===== src/rtl/mc_cu_pkg.sv =====
// Shared encodings for the RV32I multi-cycle control unit.
//   - opcode constants
//   - FSM state enum (4-bit)
//   - ALU operation codes
//   - datapath mux-select encodings (AdrSrc, ALUSrcA, ALUSrcB, ResultSrc)
//   - ALU decoder class selector and a branch-condition helper
package mc_cu_pkg;

    // Opcodes (Inst[6:0])
    localparam logic [6:0] OpLoad   = 7'b0000011;
    localparam logic [6:0] OpStore  = 7'b0100011;
    localparam logic [6:0] OpRtype  = 7'b0110011;
    localparam logic [6:0] OpItype  = 7'b0010011;
    localparam logic [6:0] OpBranch = 7'b1100011;
    localparam logic [6:0] OpJal    = 7'b1101111;
    localparam logic [6:0] OpJalr   = 7'b1100111;
    localparam logic [6:0] OpLui    = 7'b0110111;
    localparam logic [6:0] OpAuipc  = 7'b0010111;

    // funct7 value that marks an RV32M instruction
    localparam logic [6:0] Funct7MulDiv = 7'b0000001;

    typedef enum logic [3:0] {
        StFetch,
        StDecode,
        StMemAdr,
        StMemRead,
        StMemWb,
        StMemWrite,
        StExecR,
        StExecI,
        StAluWb,
        StJal,
        StJalr1,
        StJalr2,
        StBranch,
        StLui,
        StAuipc
    } state_t;

    // ALU operation codes
    localparam logic [4:0] AluAdd    = 5'd0;
    localparam logic [4:0] AluSub    = 5'd1;
    localparam logic [4:0] AluSll    = 5'd2;
    localparam logic [4:0] AluSlt    = 5'd3;
    localparam logic [4:0] AluSltu   = 5'd4;
    localparam logic [4:0] AluXor    = 5'd5;
    localparam logic [4:0] AluSrl    = 5'd6;
    localparam logic [4:0] AluSra    = 5'd7;
    localparam logic [4:0] AluOr     = 5'd8;
    localparam logic [4:0] AluAnd    = 5'd9;
    localparam logic [4:0] AluMulBase = 5'd10;  // MUL..REMU = 10..17, indexed by funct3

    // Memory address select
    localparam logic AdrPc     = 1'b0;
    localparam logic AdrResult = 1'b1;

    // ALU A-operand select
    localparam logic [1:0] SrcAPc    = 2'b00;
    localparam logic [1:0] SrcAOldPc = 2'b01;
    localparam logic [1:0] SrcAReg1  = 2'b10;
    localparam logic [1:0] SrcAZero  = 2'b11;

    // ALU B-operand select
    localparam logic [1:0] SrcBReg2 = 2'b00;
    localparam logic [1:0] SrcBImm  = 2'b01;
    localparam logic [1:0] SrcBFour = 2'b10;

    // Result bus select
    localparam logic [1:0] ResAluOut    = 2'b00;
    localparam logic [1:0] ResMemData   = 2'b01;
    localparam logic [1:0] ResAluResult = 2'b10;

    // How the ALU decoder should interpret funct3/funct7 in the current state
    typedef enum logic [1:0] {
        AluClsAdd,
        AluClsSub,
        AluClsR,
        AluClsI
    } alu_class_t;

    // Branch outcome from ALU comparison flags; funct3 010/011 are not branches.
    function automatic logic branch_taken(input logic [2:0] f3, input logic eq,
                                          input logic gt, input logic gtu);
        logic taken;
        case (f3)
            3'b000:  taken = eq;
            3'b001:  taken = !eq;
            3'b100:  taken = !gt && !eq;
            3'b101:  taken = gt || eq;
            3'b110:  taken = !gtu && !eq;
            3'b111:  taken = gtu || eq;
            default: taken = 1'b0;
        endcase
        return taken;
    endfunction

endpackage


===== src/rtl/alu_decoder.sv =====
// ALU operation decoder for the multi-cycle control unit.
// Build option: M_EXT_EN enables RV32M codes (MUL..REMU) for funct7=0000001 R-type.
// Ports:
//   alu_class  in  2  how to interpret funct3/funct7 (fixed ADD/SUB, R-type, I-type)
//   funct3     in  3  Inst[14:12]
//   funct7     in  7  Inst[31:25]
//   ALUControl out 5  ALU operation code
module alu_decoder
    import mc_cu_pkg::*;
(
    input  alu_class_t  alu_class,
    input  logic [2:0]  funct3,
    input  logic [6:0]  funct7,
    output logic [4:0]  ALUControl
);

    logic is_muldiv;
    logic alt;  // funct7[5]: SUB / SRA selector

    assign is_muldiv = (funct7 == Funct7MulDiv);
    assign alt       = funct7[5];

    always_comb begin
        ALUControl = AluAdd;
        case (alu_class)
            AluClsAdd: ALUControl = AluAdd;
            AluClsSub: ALUControl = AluSub;
            AluClsR, AluClsI: begin
                case (funct3)
                    3'b000:  ALUControl = (alu_class == AluClsR && alt) ? AluSub : AluAdd;
                    3'b001:  ALUControl = AluSll;
                    3'b010:  ALUControl = AluSlt;
                    3'b011:  ALUControl = AluSltu;
                    3'b100:  ALUControl = AluXor;
                    3'b101:  ALUControl = alt ? AluSra : AluSrl;
                    3'b110:  ALUControl = AluOr;
                    default: ALUControl = AluAnd;
                endcase
                if (alu_class == AluClsR && is_muldiv) begin
`ifdef M_EXT_EN
                    ALUControl = AluMulBase + {2'b00, funct3};
`else
                    // Unreachable: the FSM routes this encoding back to FETCH.
                    ALUControl = AluAdd;
`endif
                end
            end
            default: ALUControl = AluAdd;
        endcase
    end

endmodule


===== src/rtl/multi_cycle_control_unit.sv =====
// Moore FSM sequencing the RV32I multi-cycle datapath (shared memory port,
// IR/OldPC pair, registered ALUOut/Data).
// Build option: M_EXT_EN makes funct7=0000001 R-type legal (RV32M); otherwise it
// is treated as an illegal instruction (NOP).
// Ports:
//   clk, reset                 clock (rising edge), synchronous active-high reset
//   OpCode, funct3, funct7     instruction fields from IR
//   Eq, Gt, GtU                ALU comparison flags for branches
//   PCWrite, AdrSrc, MemWrite, IRWrite, ResultSrc, ALUControl,
//   ALUSrcA, ALUSrcB, RegWrite datapath controls
module multi_cycle_control_unit
    import mc_cu_pkg::*;
(
    input  logic       clk,
    input  logic       reset,
    input  logic [6:0] OpCode,
    input  logic [2:0] funct3,
    input  logic [6:0] funct7,
    input  logic       Eq,
    input  logic       Gt,
    input  logic       GtU,
    output logic       PCWrite,
    output logic       AdrSrc,
    output logic       MemWrite,
    output logic       IRWrite,
    output logic [1:0] ResultSrc,
    output logic [4:0] ALUControl,
    output logic [1:0] ALUSrcA,
    output logic [1:0] ALUSrcB,
    output logic       RegWrite
);

    state_t     state_q, state_d;
    alu_class_t alu_class;

    always_ff @(posedge clk) begin
        if (reset) begin
            state_q <= StFetch;
        end else begin
            state_q <= state_d;
        end
    end

    alu_decoder u_alu_decoder (
        .alu_class  (alu_class),
        .funct3     (funct3),
        .funct7     (funct7),
        .ALUControl (ALUControl)
    );

    always_comb begin
        state_d   = StFetch;
        alu_class = AluClsAdd;
        PCWrite   = 1'b0;
        AdrSrc    = AdrPc;
        MemWrite  = 1'b0;
        IRWrite   = 1'b0;
        ResultSrc = ResAluOut;
        ALUSrcA   = SrcAPc;
        ALUSrcB   = SrcBReg2;
        RegWrite  = 1'b0;

        case (state_q)
            StFetch: begin
                AdrSrc    = AdrPc;
                IRWrite   = 1'b1;
                ALUSrcA   = SrcAPc;
                ALUSrcB   = SrcBFour;
                ResultSrc = ResAluResult;
                PCWrite   = 1'b1;
                state_d   = StDecode;
            end
            StDecode: begin
                // Precompute OldPC+imm so ALUOut holds the branch/JAL target.
                ALUSrcA = SrcAOldPc;
                ALUSrcB = SrcBImm;
                case (OpCode)
                    OpLoad, OpStore: state_d = StMemAdr;
`ifdef M_EXT_EN
                    OpRtype:         state_d = StExecR;
`else
                    OpRtype:         state_d = (funct7 == Funct7MulDiv) ? StFetch : StExecR;
`endif
                    OpItype:         state_d = StExecI;
                    OpBranch:        state_d = StBranch;
                    OpJal:           state_d = StJal;
                    OpJalr:          state_d = StJalr1;
                    OpLui:           state_d = StLui;
                    OpAuipc:         state_d = StAuipc;
                    default:         state_d = StFetch;
                endcase
            end
            StMemAdr: begin
                ALUSrcA = SrcAReg1;
                ALUSrcB = SrcBImm;
                state_d = (OpCode == OpLoad) ? StMemRead : StMemWrite;
            end
            StMemRead: begin
                AdrSrc    = AdrResult;
                ResultSrc = ResAluOut;
                state_d   = StMemWb;
            end
            StMemWb: begin
                ResultSrc = ResMemData;
                RegWrite  = 1'b1;
                state_d   = StFetch;
            end
            StMemWrite: begin
                AdrSrc    = AdrResult;
                ResultSrc = ResAluOut;
                MemWrite  = 1'b1;
                state_d   = StFetch;
            end
            StExecR: begin
                ALUSrcA   = SrcAReg1;
                ALUSrcB   = SrcBReg2;
                alu_class = AluClsR;
                state_d   = StAluWb;
            end
            StExecI: begin
                ALUSrcA   = SrcAReg1;
                ALUSrcB   = SrcBImm;
                alu_class = AluClsI;
                state_d   = StAluWb;
            end
            StAluWb: begin
                ResultSrc = ResAluOut;
                RegWrite  = 1'b1;
                state_d   = StFetch;
            end
            StJal, StJalr2: begin
                // PC takes the target already in ALUOut; ALU forms the link value.
                ALUSrcA   = SrcAOldPc;
                ALUSrcB   = SrcBFour;
                ResultSrc = ResAluOut;
                PCWrite   = 1'b1;
                state_d   = StAluWb;
            end
            StJalr1: begin
                ALUSrcA = SrcAReg1;
                ALUSrcB = SrcBImm;
                state_d = StJalr2;
            end
            StBranch: begin
                ALUSrcA   = SrcAReg1;
                ALUSrcB   = SrcBReg2;
                alu_class = AluClsSub;
                ResultSrc = ResAluOut;
                PCWrite   = branch_taken(funct3, Eq, Gt, GtU);
                state_d   = StFetch;
            end
            StLui: begin
                ALUSrcA = SrcAZero;
                ALUSrcB = SrcBImm;
                state_d = StAluWb;
            end
            StAuipc: begin
                ALUSrcA = SrcAOldPc;
                ALUSrcB = SrcBImm;
                state_d = StAluWb;
            end
            default: state_d = StFetch;
        endcase

        // Reset suppresses every architectural write in the cycle it is seen.
        if (reset) begin
            PCWrite  = 1'b0;
            IRWrite  = 1'b0;
            MemWrite = 1'b0;
            RegWrite = 1'b0;
            state_d  = StFetch;
        end
    end

endmodule


===== config.mk =====
export PLATFORM = asap7
export DESIGN_NAME = multi_cycle_control_unit
export DESIGN_NICKNAME = d
export VERILOG_FILES = /design/src/rtl/mc_cu_pkg.sv /design/src/rtl/alu_decoder.sv /design/src/rtl/multi_cycle_control_unit.sv
export SDC_FILE = /design/constraint.sdc
export NUM_CORES = 1
export LEC_CHECK = 0
export ABC_AREA = 1
export BUFFER_PORTS_ARGS = -buffer_cell BUFx2_ASAP7_75t_R
export CORE_MARGIN = 1
export CORE_UTILIZATION = 37
export CORNER = TC
export CTS_BUF_LIST = BUFx2_ASAP7_75t_R
export DETAILED_ROUTE_END_ITERATION = 6
export PLACE_DENSITY = 0.73
export SLEW_MARGIN = 10
export SYNTH_ARGS = -nofsm -noshare
export SYNTH_HDL_FRONTEND = slang
export SYNTH_SLANG_ARGS = --single-unit

===== constraint.sdc =====
# times in ps, capacitances in fF
create_clock -name clk -period 190 [get_ports clk]
set_input_delay 28.5 -clock clk [delete_from_list [all_inputs] [get_ports clk]]
set_output_delay 28.5 -clock clk [all_outputs]
set_load 3 [all_outputs]

Word level (Yosys, flattened, before mapping)
Cells that the tools add are included.
{"block": "word_totals", "output_inout_bits": 16, "in_bits": 22, "word_cells": 79, "ff_bits": 4}
{"block": "op_classes", "n_reduce_logical": 21, "n_eq_ne": 34, "mux": 23}
{"op": "$pmux 5 s7", "count": 1}
{"op": "$pmux 4 s8", "count": 1}
{"op": "$eq 4x4->1 const B", "count": 7}
{"op": "$pmux 4 s6", "count": 1}
{"op": "$eq 7x6->1 const B", "count": 3}
{"op": "$eq 7x7->1 const B", "count": 3}
{"op": "$eq 4x3->1 const B", "count": 4}
{"op": "$pmux 5 s3", "count": 1}
{"op": "$eq 7x5->1 const B", "count": 2}
{"op": "$eq 3x3->1 const B", "count": 4}
{"op": "$pmux 2 s3", "count": 2}
{"op": "$reduce_or 6->1", "count": 2}
{"op": "$mux 1", "count": 10}
{"op": "$eq 4x2->1 const B", "count": 2}
{"op": "$pmux 2 s2", "count": 2}
{"op": "$reduce_or 2->1", "count": 4}
{"op": "$eq 7x1->1 const B", "count": 1}
{"op": "$eq 7x2->1 const B", "count": 1}
{"op": "$eq 3x2->1 const B", "count": 2}
{"op": "$mux 3", "count": 2}
{"op": "$pmux 1 s6", "count": 1}
{"op": "$mux 5", "count": 1}
{"op": "$reduce_or 5->1", "count": 1}
{"op": "$eq 2x2->1 const B", "count": 2}
{"op": "other kinds (12)", "count": 18}

Longest topological paths before layout
Gate-level depths: netlist of the first run.
{"block": "depth", "ltp_word": 8, "depth_mapped": 7, "ltp_nobuf": 7}

Cells and area by module
A second synthesis of the first run with hierarchy kept.
{"block": "hier_totals", "hier_cells": 139, "hier_area_um2": 13.355}
{"module": "multi_cycle_control_unit", "cells_each": 107, "instances": 1, "area_per_inst_um2": 10.439}
{"module": "alu_decoder", "cells_each": 32, "instances": 1, "area_per_inst_um2": 2.916}

Least setup slack after synthesis of the first run
OpenSTA, ideal clock, no wires.
{"block": "synth_path", "path_type": "register -> output", "from": "reg state_q[2]", "to": "out ALUSrcA[0]", "t_required_ps": 161.5, "path_stages_with_launch": 6, "arrival_ps": 200.2, "n_path_buf": 0, "slack_ps": -38.7, "path_cell_list": "DFFHQNx1 AND2x4 INVx3 NOR2x2 AO21x1 OR3x1"}
{"block": "synth_via", "elab_chain_len": 3}
{"item": "start, declared", "line": "multi_cycle_control_unit.sv:33", "source": "state_t state_q, state_d;"}
{"item": "start signal, assigned", "line": "multi_cycle_control_unit.sv:38", "source": "state_q <= StFetch;"}
{"item": "start signal, assigned", "line": "multi_cycle_control_unit.sv:40", "source": "state_q <= state_d;"}
{"item": "$eq 4x4->1, or another cell as far along", "line": "multi_cycle_control_unit.sv:63", "source": "case (state_q)"}
{"item": "$reduce_or 5->1 (no line) / $reduce_or 4->1 (equally long branches)"}
{"item": "$pmux 2 s3 *", "line": "multi_cycle_control_unit.sv:63"}
{"item": "end, declared", "line": "multi_cycle_control_unit.sv:28", "source": "output logic [1:0] ALUSrcA,"}
Every way passes the cells marked *; elsewhere a longest branch is shown, timed or not.

Final worst setup path of the first run
{"block": "layout_path", "from": "reg state_q[2]", "to": "out ALUSrcA[1]"}
The elaborated chain is that of the path after synthesis.

==> results.cfg, run 1 <==
[run_status]
outcome = finished with violations
violations = setup timing

[synthesis]
synth_nets = 160
postSynthAreaPerCell_um2 = 0.101
yosysTopAreaCellShare_pct = 12.6
synth_seq_cells = 4
yosysWarnings = 1
synth-seq-area-share_pct = 8.39
synth.distinct_cells = 26
yosysTopAreaCell = NOR2x1
syn_area_um2 = 13.9
yosys-top-cells-area = NOR2x1 (13%), NAND2x1 (12%), AOI21x1 (9.2%)
syn_inst = 138

[timing]
drv_slew = 0
post-route-min-period_ps = 268
period_share_pct = 141
worst_clock_skew_ps = 1.73
worst_slack_ps = -77.6
slew_headroom_pct = 84.4
worstMarginPinSlew_ps = 49.9
hold_viol = 0
rsz0062_at_grt = yes
fmax_mhz = 3740
finalSetupViolCount = 19
tns_ps = -1063

[placement]
dp_hpwl_um = 248
placed_area_um2 = 19.8
dpl.cell_count = 237
gp_congestion = 0.470
io_buffer_count = 36

[cells_and_area]
top_regs = state_q: 4 flops
post-route-util_pct = 58.3
antenna_cells = 0
final_cell_count_no_fill = 245
final_common_cell = BUFx3
regMostFlops = state_q
finalInstanceArea_um2 = 21.1
largest_register_ffs = 4
syn_to_final_growth_pct = 52.0
final_cell_mix = BUFx3 (33), BUFx2 (26), NOR2x1 (18), NAND2x1 (18), INVx1 (17)
final_nets = 224
drive_gt1_share_pct = 47.3

[drt]
wl_m3_um = 144
drtPass1Iterations = 2
drtIter0Drc = 19
drt_wl_total_um = 288
wl_per_cell_um = 1.18
drc = 0
wl_m2_um = 104
ant_nets = 0
via_per_inst = 5.20
vias = 1273
dr_wl_m4_um = 16

[pwr]
pwr-share-clk_pct = 23.9
seq_power_share_pct = 20.4
worst_ir_drop_vdd_v = 0.00193
comb_power_share_pct = 55.7
p_sw_share_pct = 38.9
p_leak_nw = 21.8
p_per_area_nw_per_um2 = 6340
p_int_w = 0.0000818
netSwitchingPower_w = 0.0000521

[clocking]
clock_latency_ps = 35
clockBufferDepth = 2
htree_levels = 1
path_clk_slew_ps = 11
cts_num_sinks = 4
cts_buffers = 3
cts_tree = done
cts_root_buf = BUFx2

[global_routing]
grt_overflow_total = 0
grt_use_m4_pct = 0.874
gr-usage-m2_pct = 11.1
m3_usage_pct = 11.8
grtUsageTotal_pct = 5.63
grt_pass1_wl_um = 489
top_usage_layer = M3
grt_pass1_vias = 1296
grt_max_degree = 8

[min_path]
hold_path.class = in -> reg

[critical_path]
crit_chain = INVx2, NAND2x2, NOR2x2, AO21x1, OR3x1, BUFx3
endpoint_kind = output pin
cp-start-kind = flop
crit_path_max_fanout = 5
slowest_delay_ps = 71
arrival_ps = 239
path_class = reg -> out
cpMaxStageDelayCell = DFFHQNx2
critPathRequiredTime_ps = 162

[die]
die-area_um2 = 66.1
io_pins = 38
die_height_um = 8.13
row_count = 22
coreArea_um2 = 36.2
die_x_um = 8.13
initial_core_util_pct = 38.3

[job]
max-cap-violations = 0
## synthesized netlist by cell type
cell / number
AOI21x1: 11
AND2x2: 7
BUFx4f: 1
AND3x4: 1
AND3x1: 6
INVx2: 2
INVx4: 1
AND2x4: 1
INVx1: 19
NAND2x2: 2
NOR2x1: 20
NAND3x1: 5
BUFx2: 2
INVx3: 3
OAI21x1: 11
NAND2x1: 19
NOR2x2: 4
AND4x1: 1
TIELOx1: 1
DFFHQNx1: 4
BUFx3: 1
AO21x1: 5
NOR3x1: 5
OR3x1: 4
AO21x2: 1
AOI22x1: 1
## critical path, delay by kind of cell (launching register included)
family / cells / cell delay [ps]
AOI/OAI and AO/OA: 1 / 28
buffers and inverters: 2 / 38
DFF: 1 / 71
and+or+nand+nor: 3 / 66
## cell type report
class / count / area, µm²
fill: 216 / 15.1
tap: 44 / 1.28
timing repair buffer: 63 / 5.66
tie: 1 / 0.0437
sequential: 4 / 1.18
inverter: 25 / 1.30
clock buffer: 4 / 0.292
multi-input combinational: 104 / 11.4
## power by group through the flow
stage,sequential [W],clock (W),combinational [W]
after floorplan,0.0000281,0,0.0000427
after global placement,0.0000278,0,0.0000679
after detailed placement,0.0000278,0,0.0000680
after CTS,0.0000273,0.0000323,0.0000739
after global routing,0.0000273,0.0000346,0.0000780
final,0.0000273,0.0000320,0.0000745
## worst paths after layout
path / to / slack [ps] / depth (start not counted) / from
setup / recovery: ALUSrcA[1] / -78 / 6 / state_q[2]$_SDFF_PP0_
hold / removal: state_q[0]$_SDFF_PP0_ / 38 / 4 / reset
setup reg to reg: state_q[3]$_SDFF_PP0_ / -32 / 8 / state_q[2]$_SDFF_PP0_
hold reg to reg: state_q[1]$_SDFF_PP0_ / 81 / 2 / state_q[3]$_SDFF_PP0_
## metrics by stage
stage	total power, W	setup WS (ps)	hold slack (ps)
finish	0.000134	-77.6	38.0
global route	0.000140	-84.6	39.3
CTS	0.000133	-74.5	37.1
detailed placement	0.0000958	-37.4	70.1
global placement	0.0000957	-37.1	70.6
floorplan	0.0000707	-35.7	44.9
## metal layers
layer / vias to the layer above / share of wire, %
M7: - / 0
M6: 0 / 0
M5: 0 / 8.0
M4: 23 / 5.6
M3: 52 / 50
M2: 637 / 36
M1: 561 / -
## what timing repair did
| action | CTS | global route |
|---|---|---|
| endpoints found under the setup margin | 19 | 19 |
| setup buffers | 2 | 2 |
| endpoints found under the hold margin | 0 | 0 |
| hold buffers | 0 | 0 |
| pin swaps | 6 | 6 |
| gates resized for setup | 24 | 1 |
## kinds of logic (layout without fill, tap and decap cells)
| logic type | after synthesis | count (layout) | synth area share [%] |
|---|---|---|---|
| buffers and inverters | 29 | 92 | 11.5 |
| other | 1 | 1 | 0.315 |
| AND/OR/NAND/NOR | 75 | 75 | 56.3 |
| AO/OA/AOI/OAI | 29 | 29 | 23.4 |
| flip-flops | 4 | 4 | 8.39 |
(Power assumes the default switching activity.)
==> run 2, diff against run 1 <==
--- a/config.mk
+++ b/config.mk
@@ -8,11 +8,12 @@
 export ABC_AREA = 1
 export BUFFER_PORTS_ARGS = -buffer_cell BUFx2_ASAP7_75t_R
 export CORE_MARGIN = 1
-export CORE_UTILIZATION = 37
+export CORE_UTILIZATION = 48
 export CORNER = TC
 export CTS_BUF_LIST = BUFx2_ASAP7_75t_R
 export DETAILED_ROUTE_END_ITERATION = 6
-export PLACE_DENSITY = 0.73
+export PLACE_DENSITY = 0.88
+export RECOVER_POWER = 50
 export SLEW_MARGIN = 10
 export SYNTH_ARGS = -nofsm -noshare
 export SYNTH_HDL_FRONTEND = slang
==> constraint.sdc (replaced) <==
# times in ps, capacitances in fF
create_clock -name clk -period 190 [get_ports clk]
set_input_delay 19 -clock clk [delete_from_list [all_inputs] [get_ports clk]]
set_output_delay 19 -clock clk [all_outputs]
set_load 3 [all_outputs]
==> run 2 against run 1 <==
The flow still finishes with violations (setup timing). Non-clock buffer count is the same. Critical path type unchanged. Worst hold slack lost 7.8 ps. Largest cell class unchanged. First-iteration DRC count is the same. Clock power is essentially flat. Sequential share of layout area grew 0.13 points. Wire length grew 24%. Setup slack gained 8.2 ps. Largest power group unchanged. Cell count shrank 2.4%. Critical path depth shrank 1.
==> results.cfg, run 2 (synthesis gave the netlist of run 1 again) <==
[run_status]
outcome = finished with violations
violations = setup timing

[timing]
worst_clock_skew_ps = 1.98
tns_ps = -973
post-route-min-period_ps = 259
hold_viol = 0
drv_slew = 0
worst_slack_ps = -69.5
finalSetupViolCount = 19
rsz0062_at_grt = yes
worstMarginPinSlew_ps = 49.0
fmax_mhz = 3850
period_share_pct = 137
slew_headroom_pct = 84.7

[die]
coreArea_um2 = 27.4
initial_core_util_pct = 50.7
die_height_um = 7.38
die-area_um2 = 54.5
io_pins = 38
die_x_um = 7.38
row_count = 19

[global_routing]
grt_max_degree = 8
grt_pass1_wl_um = 523
grt_pass1_vias = 1340
grt_overflow_total = 0
grtUsageTotal_pct = 7.50

[placement]
dp_hpwl_um = 263
gp_congestion = 0.477
io_buffer_count = 36
dpl.cell_count = 223
dp_slack_ps = -32.9

[critical_path]
endpoint_kind = output pin
crit_chain = NAND2x2, NOR2x2, AO21x1, OR3x1, BUFx3
path_class = reg -> out
cp-start-kind = flop
crit_path_max_fanout = 4
critPathRequiredTime_ps = 171
crit_family = simple AND/OR/NAND/NOR gates
arrival_ps = 240
slowest_delay_ps = 75
cpMaxStageDelayCell = DFFHQNx2
crit_buf_inv = 1

[drt]
wl_m2_um = 117
drt_wl_total_um = 356
drtIter0Drc = 19
wl_per_cell_um = 1.49
dr_wl_m4_um = 27
drc = 0
wl_m3_um = 188
via_per_inst = 5.49
ant_nets = 0
vias = 1313
drtPass1Iterations = 2

[cells_and_area]
final_nets = 224
final_cell_mix = BUFx3 (33), BUFx2 (28), INVx1 (18), NAND2x1 (18), NOR2x1 (17)
regMostFlops = state_q
final_common_cell = BUFx3
fillers = 130
top_regs = state_q: 4 flops
antenna_cells = 0
seq_area_um2 = 1.20
final_cell_count_no_fill = 239
largest_register_ffs = 4
syn_to_final_growth_pct = 50.4
drive_gt1_share_pct = 47.8
post-route-util_pct = 76.2
multi_input_area_um2 = 11.5

[job]
max-cap-violations = 0

[clocking]
clock_latency_ps = 35
htree_levels = 1
cts_tree = done
clockBufferDepth = 2
cts_root_buf = BUFx2
path_clk_slew_ps = 12
cts_buffers = 3
holdBufCountCts = 0
cts_num_sinks = 4

[pwr]
power_w = 0.000134
seq_power_share_pct = 20.5
p_int_w = 0.0000801
comb_power_share_pct = 55.5
p_leak_nw = 21.8
p_per_area_nw_per_um2 = 6400
netSwitchingPower_w = 0.0000535
p_sw_share_pct = 40.1
pwr-share-clk_pct = 24.0
worst_ir_drop_vdd_v = 0.00404

[min_path]
hold_path.class = in -> reg
-- run 2: per-stage QoR --
stage / area (µm²) / hold WS [ps]
floorplan: 14.0 / 35.4
CTS: 19.8 / 29.0
global route: 20.9 / 30.0
detailed placement: 18.7 / 61.8
global placement: 18.7 / 59.7
finish: 20.9 / 30.2
-- run 2: cell type report --
type / count / area share (%)
flip-flops and latches: 4 / 5.72
well taps: 38 / 5.30
clock buffers: 4 / 1.40
multi-input cells: 104 / 55.0
repair buffers: 63 / 26.2
tie cells: 1 / 0.209
inverters: 25 / 6.14
-- run 2: worst paths after layout --
path                                       startpoint                    end  slack, ps  cells past startpoint
worst max-delay path            state_q[1]$_SDFF_PP0_             ALUSrcB[0]        -69                      5
worst min-delay path                        OpCode[5]  state_q[1]$_SDFF_PP0_         30                      4
worst max register to register  state_q[0]$_SDFF_PP0_  state_q[2]$_SDFF_PP0_        -40                      8
worst min register to register  state_q[3]$_SDFF_PP0_  state_q[1]$_SDFF_PP0_        100                      3
-- run 2: worst register-to-register path, stage by stage (launching register included) --
cell,delay [ps]
DFFHQNx1,63
INVx4,20
NOR2x2,18
BUFx3,23
BUFx3,18
AOI22x1,20
NAND2x2,14
OAI21x1,30
AOI21x1,16
-- run 2: what timing repair did --
action,4_1_cts,5_1_grt
pin swaps,7,9
setup buffers,3,9
gates resized for setup,19,6
setup endpoints to repair,19,19
cloned,0,0
endpoints found under the hold margin,0,0
-- run 2: per-layer routing --
metal	vias up	share of wire (%)	track usage [%]
M2	665	33	13.3
M6	0	0	0
M7	-	0	0
M3	65	53	17.4
M5	0	6.2	3.59
M4	22	7.6	1.84
M1	561	-	-
-- run 2: power by group through the flow --
stage	logic, W	clock network, W	registers [W]
floorplan	0.0000423	0	0.0000281
global placement	0.0000631	0	0.0000278
CTS	0.0000688	0.0000320	0.0000274
detailed placement	0.0000642	0	0.0000279
global route	0.0000770	0.0000342	0.0000274
finish	0.0000741	0.0000321	0.0000274
==> run 3, diff against run 2 <==
--- a/config.mk
+++ b/config.mk
@@ -7,8 +7,10 @@
 export LEC_CHECK = 0
 export ABC_AREA = 1
 export BUFFER_PORTS_ARGS = -buffer_cell BUFx2_ASAP7_75t_R
+export CELL_PAD_IN_SITES_DETAIL_PLACEMENT = 2
+export CELL_PAD_IN_SITES_GLOBAL_PLACEMENT = 2
 export CORE_MARGIN = 1
-export CORE_UTILIZATION = 48
+export CORE_UTILIZATION = 27
 export CORNER = TC
 export CTS_BUF_LIST = BUFx2_ASAP7_75t_R
 export DETAILED_ROUTE_END_ITERATION = 6
==> run 3 against run 2 <==
The run still ends with setup timing unresolved. Combinational power barely moved. Register-to-register slack lost 9 ps. Sequential cell count unchanged. Clock-buffer cell count is the same. Critical endpoint unchanged. Largest power group unchanged.
==> results.cfg, run 3 (synthesis gave the netlist of run 1 again) <==
[clocking]
clockBufferDepth = 2
htree_levels = 1
holdBufCountCts = 0
cts_tree = done
path_clk_slew_ps = 12
cts_num_sinks = 4
cts_root_buf = BUFx2
clock_latency_ps = 36
cts_buffers = 3

[pwr]
power_w = 0.000134
comb_power_share_pct = 55.2
p_per_area_nw_per_um2 = 6320
worst_ir_drop_vdd_v = 0.00129
pwr-share-clk_pct = 24.4
p_leak_nw = 21.6
p_sw_share_pct = 40.3
seq_power_share_pct = 20.4
netSwitchingPower_w = 0.0000541
p_int_w = 0.0000800

[critical_path]
cpMaxStageDelayCell = DFFHQNx2
slowest_delay_ps = 76
endpoint_kind = output pin
reg2reg_from = state_q[3]$_SDFF_PP0_
path_class = reg -> out
crit_chain = AND2x4, INVx4, NOR2x2, AO21x1, OR3x1, BUFx3
worstSetupStartpoint = state_q[2]$_SDFF_PP0_
arrival_ps = 241
crit_path_max_fanout = 6
cp-start-kind = flop
critPathRequiredTime_ps = 171

[cells_and_area]
top_regs = state_q: 4 flops
regMostFlops = state_q
drive_gt1_share_pct = 47.5
finalInstanceArea_um2 = 21.2
final_nets = 223
fillers = 346
seq_area_um2 = 1.20
multi_input_area_um2 = 11.4
final_cell_mix = BUFx3 (33), BUFx2 (26), NOR2x1 (18), NAND2x1 (18), INVx1 (17)
final_common_cell = BUFx3
final_cell_count_no_fill = 252
syn_to_final_growth_pct = 52.8
antenna_cells = 0
largest_register_ffs = 4

[global_routing]
m3_usage_pct = 15.0
grt_pass1_wl_um = 691
grt_use_m4_pct = 1.25
grtUsageTotal_pct = 6.41
grt_pass1_vias = 1459
gr-usage-m2_pct = 11.7
top_usage_layer = M3
grt_overflow_total = 0
grt_max_degree = 8

[placement]
gp_congestion = 0.510
dp_hpwl_um = 339
dpl.cell_count = 241
placed_area_um2 = 19.6
io_buffer_count = 36

[die]
die-area_um2 = 84.1
io_pins = 38
row_count = 26
die_x_um = 9.17
initial_core_util_pct = 27.8
die_height_um = 9.17
coreArea_um2 = 50.0

[drt]
drtIter0Drc = 19
wl_per_cell_um = 1.65
drtPass1Iterations = 2
via_per_inst = 5.27
drt_wl_total_um = 417
vias = 1327
drc = 0
ant_nets = 0

[timing]
fmax_mhz = 3850
slew_headroom_pct = 82.4
drv_slew = 0
finalSetupViolCount = 19
period_share_pct = 137
rsz0062_at_grt = yes
worst_clock_skew_ps = 1.79
hold_viol = 0
worstMarginPinSlew_ps = 56.3
post-route-min-period_ps = 260
worst_slack_ps = -69.7

[min_path]
min_from = OpCode[5]
hold_path.class = in -> reg

[run_status]
violations = setup timing
outcome = finished with violations

[job]
max-cap-violations = 0
-- run 3: cell type report --
cell class | count | share of cell area (%)
inverters | 25 | 6.11
flip-flops and latches | 4 | 5.63
multi-input cells | 104 | 53.6
tie cells | 1 | 0.206
clock buffers | 4 | 1.37
well taps | 52 | 7.14
repair buffers | 62 | 26.0
-- run 3: repair_timing --
action | in CTS | in global routing
pin swaps | 9 | 7
setup buffers | 7 | 0
gates resized for setup | 17 | 10
setup endpoints to repair | 19 | 19
-- run 3: final timing paths --
check | end | slack (ps) | cells past startpoint
setup / recovery | ALUSrcB[0] | -70 | 6
hold / removal | state_q[1]$_SDFF_PP0_ | 29 | 4
hold reg to reg | state_q[1]$_SDFF_PP0_ | 84 | 2
setup reg to reg | state_q[3]$_SDFF_PP0_ | -49 | 8
-- run 3: critical path, delay by kind of cell, from the launching register on --
| kind | cells | cell delay (ps) |
|---|---|---|
| AOI/OAI and AO/OA | 1 | 27 |
| DFF | 1 | 76 |
| buffers and inverters | 2 | 31 |
| and+or+nand+nor | 3 | 70 |
-- run 3: metal layers --
metal / wire length, µm / vias up / part of all wire [%]
M2: 150 / 698 / 36
M7: 0 / - / 0
M3: 229 / 52 / 55
M5: 17 / 0 / 4.1
M6: 0 / 0 / 0
M4: 19 / 18 / 4.6
M1: - / 559 / -
-- run 3: power by group through the flow --
stage                      clock, W  combinational (W)  sequential [W]
after global routing      0.0000353          0.0000776       0.0000274
after floorplan                   0          0.0000423       0.0000281
after detailed placement          0          0.0000688       0.0000279
after global placement            0          0.0000672       0.0000278
after CTS                 0.0000333          0.0000735       0.0000273
final                     0.0000328          0.0000740       0.0000274
-- run 3: metrics by stage --
step	setup TNS (ps)	setup WS [ps]	utilization, %	hold slack, ps
floorplan	-154	-26.2	-	35.4
global placement	-389	-31.8	39.1	61.2
detailed placement	-426	-34.6	39.1	61.7
CTS	-1034	-71.3	41.8	29.1
global route	-1230	-77.2	42.4	29.7
finish	-1074	-69.7	42.4	29.5
